==> src/rtl/box_filter_pkg.sv <==
// ---------------------------------------------------------------------------
// box_filter_pkg
// Shared widths, latency and helpers for the box-filter window stage.
//   col_w(cd, bd) : width needed for a sum of bd samples of cd bits
//   sum_w(cd, bd) : width needed for a sum of bd*bd samples of cd bits
//   LATENCY       : register stages from buff_i/dv_i to data_o/dv_o
//   pix_t         : default-width pixel sample
// ---------------------------------------------------------------------------
package box_filter_pkg;

    localparam int LATENCY   = 4;
    localparam int PIX_W_DEF = 11;

    typedef logic [PIX_W_DEF-1:0] pix_t;

    function automatic int col_w(input int cd, input int bd);
        return cd + $clog2(bd);
    endfunction

    function automatic int sum_w(input int cd, input int bd);
        return cd + $clog2(bd * bd);
    endfunction

endpackage

==> src/rtl/sync_delay.sv <==
// ---------------------------------------------------------------------------
// sync_delay
// Fixed-depth shift register used to keep side-band signals in step with
// the filter datapath.
//   clk : rising-edge clock
//   rst : asynchronous active-low reset, clears every stage
//   i_d : WIDTH-bit input word
//   o_q : i_d delayed by DEPTH cycles
// ---------------------------------------------------------------------------
module sync_delay #(
    parameter int WIDTH = 4,
    parameter int DEPTH = 4
) (
    input  logic             clk,
    input  logic             rst,
    input  logic [WIDTH-1:0] i_d,
    output logic [WIDTH-1:0] o_q
);

    logic [DEPTH-1:0][WIDTH-1:0] r_pipe;

    always_ff @(posedge clk or negedge rst) begin
        if (!rst) begin
            r_pipe <= '0;
        end else begin
            r_pipe[0] <= i_d;
            for (int i = 1; i < DEPTH; i++) r_pipe[i] <= r_pipe[i-1];
        end
    end

    assign o_q = r_pipe[DEPTH-1];

endmodule

==> src/rtl/box_filter_window.sv <==
// ---------------------------------------------------------------------------
// box_filter_window
// Slides a BUF_DEPTH x BUF_DEPTH window over the pixel columns delivered by
// the line buffer and outputs the rounded window mean (box blur), 4 cycles
// after the column enters. The window is causal: data_o belongs to the
// newest column. Sync signals are delayed to match, and full_o marks outputs
// whose window contains only active pixels.
//   clk    : rising-edge clock
//   rst    : asynchronous active-low reset
//   buff_i : BUF_DEPTH-row pixel column, index 0 = newest row
//   dv_i   : column valid
//   hs_i   : horizontal sync (active high)
//   vs_i   : vertical sync (active high)
//   data_o : filtered pixel
//   dv_o   : dv_i delayed by 4
//   hs_o   : hs_i delayed by 4
//   vs_o   : vs_i delayed by 4
//   full_o : window complete, qualifies data_o
// ---------------------------------------------------------------------------
module box_filter_window #(
    parameter int COLORDEPTH  = 11,
    parameter int SCREENWIDTH = 25,
    parameter int BUF_DEPTH   = 5,
    parameter int NORM_MUL    = 2621,
    parameter int NORM_SHIFT  = 16
) (
    input  logic                                  clk,
    input  logic                                  rst,
    input  logic [BUF_DEPTH-1:0][COLORDEPTH-1:0]  buff_i,
    input  logic                                  dv_i,
    input  logic                                  hs_i,
    input  logic                                  vs_i,
    output logic [COLORDEPTH-1:0]                 data_o,
    output logic                                  dv_o,
    output logic                                  hs_o,
    output logic                                  vs_o,
    output logic                                  full_o
);
    import box_filter_pkg::*;

    localparam int COL_W  = col_w(COLORDEPTH, BUF_DEPTH);
    localparam int SUM_W  = sum_w(COLORDEPTH, BUF_DEPTH);
    localparam int PROD_W = SUM_W + 17;
    localparam int CCNT_W = $clog2(SCREENWIDTH + 1);
    localparam int LCNT_W = $clog2(BUF_DEPTH);

    localparam logic [CCNT_W-1:0] COL_MAX  = CCNT_W'(BUF_DEPTH - 1);
    localparam logic [LCNT_W-1:0] LINE_MAX = LCNT_W'(BUF_DEPTH - 1);
    localparam logic [PROD_W-1:0] ROUND    = PROD_W'(1) << (NORM_SHIFT - 1);
    localparam logic [PROD_W-1:0] PIX_MAX  = PROD_W'((1 << COLORDEPTH) - 1);

    // ---------------- S1: vertical column sum ----------------
    logic [COL_W-1:0] w_colsum;
    logic [COL_W-1:0] r_colsum;
    logic             r_v1;

    always_comb begin
        w_colsum = '0;
        for (int i = 0; i < BUF_DEPTH; i++) w_colsum = w_colsum + COL_W'(buff_i[i]);
    end

    // ---------------- S2: horizontal column history ----------------
    logic [BUF_DEPTH-1:0][COL_W-1:0] r_col;

    // ---------------- S3: window sum ----------------
    logic [SUM_W-1:0] w_wsum;
    logic [SUM_W-1:0] r_wsum;

    always_comb begin
        w_wsum = '0;
        for (int i = 0; i < BUF_DEPTH; i++) w_wsum = w_wsum + SUM_W'(r_col[i]);
    end

    // ---------------- S4: normalise with rounding, clamp ----------------
    logic [PROD_W-1:0]     w_prod;
    logic [PROD_W-1:0]     w_norm;
    logic [COLORDEPTH-1:0] w_pix;
    logic [COLORDEPTH-1:0] r_data;

    always_comb begin
        w_prod = PROD_W'(r_wsum) * PROD_W'(NORM_MUL) + ROUND;
        w_norm = w_prod >> NORM_SHIFT;
        if (w_norm > PIX_MAX) w_pix = PIX_MAX[COLORDEPTH-1:0];
        else                  w_pix = w_norm[COLORDEPTH-1:0];
    end

    always_ff @(posedge clk or negedge rst) begin
        if (!rst) begin
            r_colsum <= '0;
            r_v1     <= 1'b0;
            r_col    <= '0;
            r_wsum   <= '0;
            r_data   <= '0;
        end else begin
            r_colsum <= w_colsum;
            r_v1     <= dv_i;
            // blanking columns push zeros so they never leak into a window
            r_col[0] <= r_v1 ? r_colsum : '0;
            for (int i = 1; i < BUF_DEPTH; i++) r_col[i] <= r_col[i-1];
            r_wsum   <= w_wsum;
            r_data   <= w_pix;
        end
    end

    assign data_o = r_data;

    // ---------------- window-completeness tracking ----------------
    logic [CCNT_W-1:0] r_col_cnt;
    logic [CCNT_W-1:0] w_col_cnt_nxt;
    logic [LCNT_W-1:0] r_line_cnt;
    logic [LCNT_W-1:0] w_line_cnt_nxt;
    logic              r_dv_d;
    logic              r_vs_d;
    logic              w_line_end;
    logic              w_vs_rise;
    logic              w_full0;

    assign w_line_end = r_dv_d & ~dv_i;
    assign w_vs_rise  = vs_i & ~r_vs_d;

    always_comb begin
        w_col_cnt_nxt = '0;
        if (dv_i) w_col_cnt_nxt = (r_col_cnt == COL_MAX) ? r_col_cnt : r_col_cnt + 1'b1;

        w_line_cnt_nxt = r_line_cnt;
        if (w_vs_rise)       w_line_cnt_nxt = '0;
        else if (w_line_end) w_line_cnt_nxt = (r_line_cnt == LINE_MAX) ? r_line_cnt
                                                                          : r_line_cnt + 1'b1;
    end

    // r_col_cnt counts the valid columns already seen on this line, so
    // reaching BUF_DEPTH-1 together with a valid current column means all
    // BUF_DEPTH columns of the window are real pixels (column index >= 4).
    assign w_full0 = dv_i & (r_col_cnt == COL_MAX) & (r_line_cnt == LINE_MAX);

    always_ff @(posedge clk or negedge rst) begin
        if (!rst) begin
            r_col_cnt  <= '0;
            r_line_cnt <= '0;
            r_dv_d     <= 1'b0;
            r_vs_d     <= 1'b0;
        end else begin
            r_col_cnt  <= w_col_cnt_nxt;
            r_line_cnt <= w_line_cnt_nxt;
            r_dv_d     <= dv_i;
            r_vs_d     <= vs_i;
        end
    end

    // ---------------- side-band delay ----------------
    logic [3:0] w_sync;

    sync_delay #(
        .WIDTH (4),
        .DEPTH (LATENCY)
    ) u_sync (
        .clk (clk),
        .rst (rst),
        .i_d ({dv_i, hs_i, vs_i, w_full0}),
        .o_q (w_sync)
    );

    assign {dv_o, hs_o, vs_o, full_o} = w_sync;

endmodule

==> config.mk <==
export PLATFORM = asap7
export DESIGN_NAME = box_filter_window
export DESIGN_NICKNAME = d
export VERILOG_FILES = /design/src/rtl/box_filter_pkg.sv /design/src/rtl/sync_delay.sv /design/src/rtl/box_filter_window.sv
export SDC_FILE = /design/constraint.sdc
export NUM_CORES = 1
export LEC_CHECK = 0
export BUFFER_PORTS_ARGS = -buffer_cell BUFx2_ASAP7_75t_R
export CAP_MARGIN = 20
export CELL_PAD_IN_SITES_DETAIL_PLACEMENT = 1
export CELL_PAD_IN_SITES_GLOBAL_PLACEMENT = 2
export CORE_MARGIN = 1.5
export CORE_UTILIZATION = 46
export CORNER = BC
export DETAILED_ROUTE_END_ITERATION = 6
export GPL_TIMING_DRIVEN = 0
export PLACE_DENSITY_LB_ADDON = 0.1
export SLEW_MARGIN = 10
export SYNTH_ARGS = -nofsm -noshare
export SYNTH_HDL_FRONTEND = slang
export SYNTH_SLANG_ARGS = --single-unit
export TNS_END_PERCENT = 20
==> constraint.sdc <==
# times in ps, capacitances in fF
create_clock -name clk -period 1075 [get_ports clk]
set_input_delay 107.5 -clock clk [delete_from_list [all_inputs] [get_ports clk]]
set_output_delay 107.5 -clock clk [all_outputs]
set_load 1 [all_outputs]
==> results of run 1 <==
worst paths after layout:
kind	start	to	slack [ps]	depth (start not counted)
setup / recovery	r_wsum[5]	data_o[2]	471	20
hold / removal	u_sync.r_pipe[5]	u_sync.r_pipe[9]	29	1
setup reg to reg	r_wsum[5]	data_o[2]	471	20
hold reg to reg	u_sync.r_pipe[5]	u_sync.r_pipe[9]	29	1
max in group asynchronous	rst	u_sync.o_q[3]	901	3
min in group asynchronous	rst	u_sync.r_pipe[10]	58	1
per-stage QoR:
stage	instance area (sq um)	utilization [%]	worst slack, ps
floorplan	159	-	521
finish	175	53.1	471
CTS	175	53.1	465
detailed placement	169	51.4	469
global route	175	53.1	446
global placement	169	51.2	472
state kept, by name, indices dropped and copies added, names as in the netlist:
name / count
r_col_cnt: 5
u_sync.r_pipe: 11
r_dv_d: 1
data_o: 11
u_sync.o_q: 4
r_wsum: 16
r_colsum: 14
r_line_cnt: 3
r_col: 70
logic make-up (layout without fill, tap and decap cells):
family,Yosys count,after routing
compound gates,120,120
flops,135,135
simple gates,222,222
other cells,1,135
buf+inv,326,434
fa+ha+maj,171,171
xor+xnor,125,125
final cells by class:
type	count	area share, %
tap	134	2.24
multi-input combinational	638	49.5
timing repair buffer	76	3.46
inverter	296	7.43
buffer	30	1.58
clock inverter	13	1.10
clock buffer	19	2.07
tie	135	3.38
sequential	135	29.3
routing by layer:
metal	track usage, %	vias to the layer above	wire (um)
M1	-	3346	-
M2	13.6	5181	837
M3	15.7	242	1350
M4	2.20	48	126
M5	1.51	0	45
M6	0	0	0
M7	0	-	0
worst reg2reg max path, stage by stage (launching register included):
cell,delay (ps)
DFFASRHQNx1,70
BUFx2,38
OR2x2,25
FAx1,41
INVx1,22
XNOR2x2,28
XNOR2x2,28
FAx1,31
INVx1,16
FAx1,62
XNOR2x2,35
AO211x2,23
OR4x1,26
OA21x2,17
OA21x2,18
OA21x2,18
OA31x2,20
OA21x2,18
OA21x2,22
BUFx12f,18
NAND2x2,15
placed cells by master (no fill, tap or decap), drive strengths merged, types with 2 or more instances in the layout:
| master | count |
|---|---|
| OAI21 | 12 |
| OAI22 | 2 |
| OR4 | 11 |
| AND2 | 42 |
| FA | 131 |
| AO211 | 2 |
| OA22 | 2 |
| INV | 306 |
| AND3 | 23 |
| XNOR2 | 81 |
| AO21 | 24 |
| DFFASRHQN | 135 |
| AO221 | 2 |
| TIEHI | 135 |
| OA31 | 3 |
| AND4 | 8 |
| XOR2 | 44 |
| CKINVDC | 3 |
| OR3 | 29 |
| OA221 | 2 |
| MAJ | 40 |
| OA211 | 9 |
| OR2 | 27 |
| AOI21 | 11 |
| OA21 | 42 |
| NAND2 | 27 |
| BUF | 125 |
| AND5 | 3 |
| AOI22 | 3 |
| NOR2 | 50 |
==> impl_metrics.tcl, run 1 <==
set metrics [dict create \
    status "completed" \
    critPathBufInv 4 \
    crit_required_ps 1122 \
    boundaryPins 75 \
    dieArea_sq_um 452 \
    max_freq_ghz 1.66 \
    dr.pass1.iters 4 \
    grt-ovfl-total 0 \
    synth_fa_ha_area_share_pct 20.8 \
    core-area_sq_um 329 \
    slowest_delay_ps 70 \
    critPathTopFamily "compound AO/OA/AOI/OAI gates" \
    worst_pin_slew_ps 117 \
    drc 0 \
    timing.hold.ws_ps 28.8 \
    multiInputGateArea_sq_um 86.5 \
    cts_buffers 17 \
    startpoint_type "flip-flop" \
    synth_comb_area_leader "adder cells" \
    rows 67 \
    crit_chain "BUFx2 -> OR2x2 -> FAx1 -> INVx1 -> XNOR2x2 -> XNOR2x2 -> FAx1 -> INVx1 -> FAx1 -> XNOR2x2 -> AO211x2 -> OR4x1 -> OA21x2 -> OA21x2 -> OA21x2 -> OA31x2 -> OA21x2 -> OA21x2 -> BUFx12f -> NAND2x2" \
    cts_hold_buf 0 \
    rsz0062_at_grt "no" \
    nets 1520 \
    cts_root_buf "BUFx4" \
    clk_latency_ps 64 \
    layout-drive-gt1-share_pct 32.9 \
    synth_commonest_cells "INVx1 (293), DFFASRHQNx1 (135), FAx1 (131)" \
    synthFlopType "DFFASRHQNx1" \
    grt_pass1_wl_mm 4.18 \
    skew_ps 5.25 \
    cts_max_level 4 \
    grt.total_usage_pct 6.85 \
    first_global_vias 9276 \
    cts_buffer_depth 2 \
    fin_setup_tns_ps 0 \
    regArea_sq_um 51.2 \
    start_util_pct 46.6 \
    setup_violations 0 \
    antenna_cells 0 \
    synth.distinct_cells 44 \
    syn_inst 1100 \
    ys_seq_area_share_pct 33.4 \
    cap_violations 0 \
    syn_area_per_cell_sq_um 0.139 \
    cts.clk_slew.worst_paths_ps 13 \
    syn_area_sq_um 153 \
    cts.sinks 135 \
    crit_slowest_cell "DFFASRHQNx1" \
    routed_wl_mm 2.36 \
    synth_top_area_cell "DFFASRHQNx1" \
    portBuffers 74 \
    synth_warnings 1 \
    antenna_left 0 \
    min_period_over_period_pct 56.2 \
    ys_ff_latch 135 \
    dp.cells 1444 \
    wl_per_cell_um 1.60 \
    crit_type "flip-flop to flip-flop" \
    finalHoldViolCount 0 \
    worst_path_most_repeated_cell "OA21x2" \
    yosys.cell_count.top_type "INVx1" \
    place_congestion 0.556 \
    grt_max_degree 52 \
    cts_setup_buffers 0 \
    drt_iter0_drc 220 \
    synth_top_area_share_pct 33.4 \
    synthSimpleGateAreaFrac_pct 13.3 \
    fillers 2239 \
    async_flop_share_pct 100 \
    end_kind "flip-flop" \
    crit_path_max_fanout 10 \
    area_growth_syn_to_layout_pct 13.9 \
    period_minus_slack_ps 604 \
    die_w_um 21.3 \
    vias 8817 \
    synth_compound_area_share_pct 9.10 \
    stdcell_count 1476 \
    cts_resized 0 \
    ys_top_cells_by_area "DFFASRHQNx1 (33%), FAx1 (17%), INVx1 (8.4%), XNOR2x2 (8.2%), XOR2x2 (4.5%)" \
    drv_slew 0 \
    hold_class "flip-flop to flip-flop" \
    die_y_um 21.3 \
    viasPerCell 5.97 \
    max_slew_margin_pct 63.6 \
    post_synth_xor_area_fraction_pct 13.1 \
    worstPathArrival_ps 651 \
    tritoncts "built" \
    hpwl_mm 2.02 \
]
Power of run 1 is left out: the tool's default activity adds up to more than one toggle a clock period on the data nets, which glitch-free logic cannot reach.
==> inputs of run 2 (changes only) <==
--- a/config.mk
+++ b/config.mk
@@ -10,7 +10,7 @@
 export CELL_PAD_IN_SITES_DETAIL_PLACEMENT = 1
 export CELL_PAD_IN_SITES_GLOBAL_PLACEMENT = 2
 export CORE_MARGIN = 1.5
-export CORE_UTILIZATION = 46
+export CORE_UTILIZATION = 38
 export CORNER = BC
 export DETAILED_ROUTE_END_ITERATION = 6
 export GPL_TIMING_DRIVEN = 0
==> constraint.sdc (replaced) <==
# times in ps, capacitances in fF
create_clock -name clk -period 530 [get_ports clk]
set_input_delay 53 -clock clk [delete_from_list [all_inputs] [get_ports clk]]
set_output_delay 53 -clock clk [all_outputs]
set_load 1 [all_outputs]
==> run 2 against run 1 <==
Compared with the run above:
- sequential share of layout area shrank 1.1 points
- via count grew 3.3%
- clock-buffer cell count rose by 6
- critical endpoint unchanged
==> impl_metrics.tcl, run 2 (synthesis results as in run 1) <==
set metrics [dict create \
    clk_latency_ps 67 \
    layout_commonest_cell "INVx1" \
    die_y_um 23.1 \
    crit_chain "BUFx6f -> OR2x6 -> FAx1 -> INVx1 -> XNOR2x2 -> XNOR2x2 -> FAx1 -> INVx1 -> FAx1 -> BUFx3 -> XNOR2x2 -> AO211x2 -> OR4x1 -> OA21x2 -> OA21x2 -> OA21x2 -> OA31x2 -> OA21x2 -> OA21x2 -> BUFx12f -> NAND2x2" \
    regMostFlops "r_col" \
    wl_per_cell_um 1.59 \
    tritoncts "built" \
    max_slew_margin_pct 66.1 \
    crit_required_ps 577 \
    cts.clk_slew.worst_paths_ps 12 \
    viasPerCell 5.85 \
    drc 0 \
    drv_slew 0 \
    first_global_vias 9302 \
    mostFrequentLayoutCells "INVx1 (291), DFFASRHQNx1 (135), TIEHIx1 (135)" \
    boundaryPins 75 \
    grt-ovfl-total 0 \
    antenna_cells 0 \
    setup_violations 0 \
    startpoint_type "flip-flop" \
    cts_max_level 4 \
    routed_wl_mm 2.48 \
    period_minus_slack_ps 521 \
    hpwl_mm 2.03 \
    vias 9110 \
    slowest_delay_ps 48 \
    grt_max_degree 53 \
    largest_reg_flops 70 \
    grt_pass1_wl_mm 4.31 \
    drt_iter0_drc 178 \
    place_area_sq_um 170 \
    dieArea_sq_um 533 \
    crit_type "flip-flop to flip-flop" \
    cap_violations 0 \
    start_util_pct 38.9 \
    status "completed" \
    cts_buffer_depth 2 \
    cts_buffers 17 \
    die_w_um 23.1 \
    cts.sinks 135 \
    design_area_sq_um 182 \
    min_period_over_period_pct 98.4 \
    core-area_sq_um 395 \
    rrSetupSlack_ps 9 \
    crit_slowest_cell "DFFASRHQNx1" \
    antenna_left 0 \
    worst_path_most_repeated_cell "OA21x2" \
    worstPathArrival_ps 568 \
    nets 1590 \
    rsz0062_at_grt "yes" \
    finalHoldViolCount 0 \
    grt.total_usage_pct 6.11 \
    hold_class "primary input to async pin" \
    crit_path_max_fanout 5 \
    portBuffers 74 \
    worst_pin_slew_ps 109 \
    layout-drive-gt1-share_pct 36.5 \
    max_freq_ghz 1.92 \
    cts_root_buf "BUFx4" \
    rows 73 \
    area_growth_syn_to_layout_pct 18.5 \
    reg_top3 "r_col x70, r_wsum x16, r_colsum x14" \
    dr.pass1.iters 3 \
    place_congestion 0.529 \
    skew_ps 7.81 \
    end_kind "flip-flop" \
]
run 2: cell count changes in the layout (fill, tap and decap cells not counted), sizes merged:
cell and delta:
BUF +76, INV -3, CKINVDC -3
run 2: critical path, delay by kind of cell, from the launching register on:
kind | cells | cell delay [ps]
AOI/OAI and AO/OA | 7 | 130
xor gates and xnor gates | 3 | 77
adders and majority gates | 3 | 111
buffers and inverters | 5 | 82
DFF | 1 | 48
and+or+nand+nor | 3 | 52
run 2: final cells by class:
| cell class | instances | area (sq um) |
|---|---|---|
| Sequential cell | 135 | 51.2 |
| Clock buffer | 25 | 4.62 |
| Tap cell | 146 | 4.26 |
| Inverter | 296 | 13.1 |
| Tie cell | 135 | 5.90 |
| Timing Repair Buffer | 149 | 12.6 |
| Clock inverter | 7 | 0.671 |
| Fill cell | 2603 | 213 |
| Buffer | 27 | 2.89 |
| Multi-Input combinational cell | 638 | 86.6 |
run 2: path summary, 6_finish.rpt:
check / cells past startpoint / endpoint / from
max: 21 / data_o[2] / r_wsum[5]
min: 2 / u_sync.r_pipe[7] / rst
max reg2reg: 21 / data_o[2] / r_wsum[5]
min reg2reg: 1 / u_sync.r_pipe[4] / u_sync.r_pipe[0]
max in group asynchronous: 3 / u_sync.o_q[0] / rst
min in group clk: 3 / r_dv_d / dv_i
run 2: per-layer routing:
| layer | global-route usage [%] | vias up | routed length [um] |
|---|---|---|---|
| M6 | 0 | 0 | 0 |
| M1 | - | 3486 | - |
| M4 | 1.80 | 42 | 131 |
| M7 | 0 | - | 0 |
| M5 | 1.95 | 0 | 63 |
| M3 | 13.4 | 229 | 1380 |
| M2 | 12.5 | 5353 | 908 |
run 2: metrics by stage:
stage                     hold slack [ps]  utilization [%]  cells  setup WS [ps]  TNS [ps]
after floorplan                      30.8                -   1234          -12.8      -126
after global placement               30.9             42.8   1454          -65.0      -631
after detailed placement             31.2             43.0   1456          -68.0      -637
after CTS                            5.09             45.6   1541           1.55         0
after global routing                 5.82             46.0   1558          -9.73     -96.7
final                                9.74             46.0   1558           8.74         0
run 2: timing repair:
| item | in CTS | in global routing |
|---|---|---|
| setup buffers | 48 | 16 |
| pin swaps | 24 | 33 |
| cloned | 0 | 1 |
| endpoints found under the setup margin | 12 | 12 |
| hold buffers | 8 | 0 |
| hold endpoints to repair | 15 | 0 |
| resized for setup | 10 | 8 |
Power of run 2 is left out for the same reason.
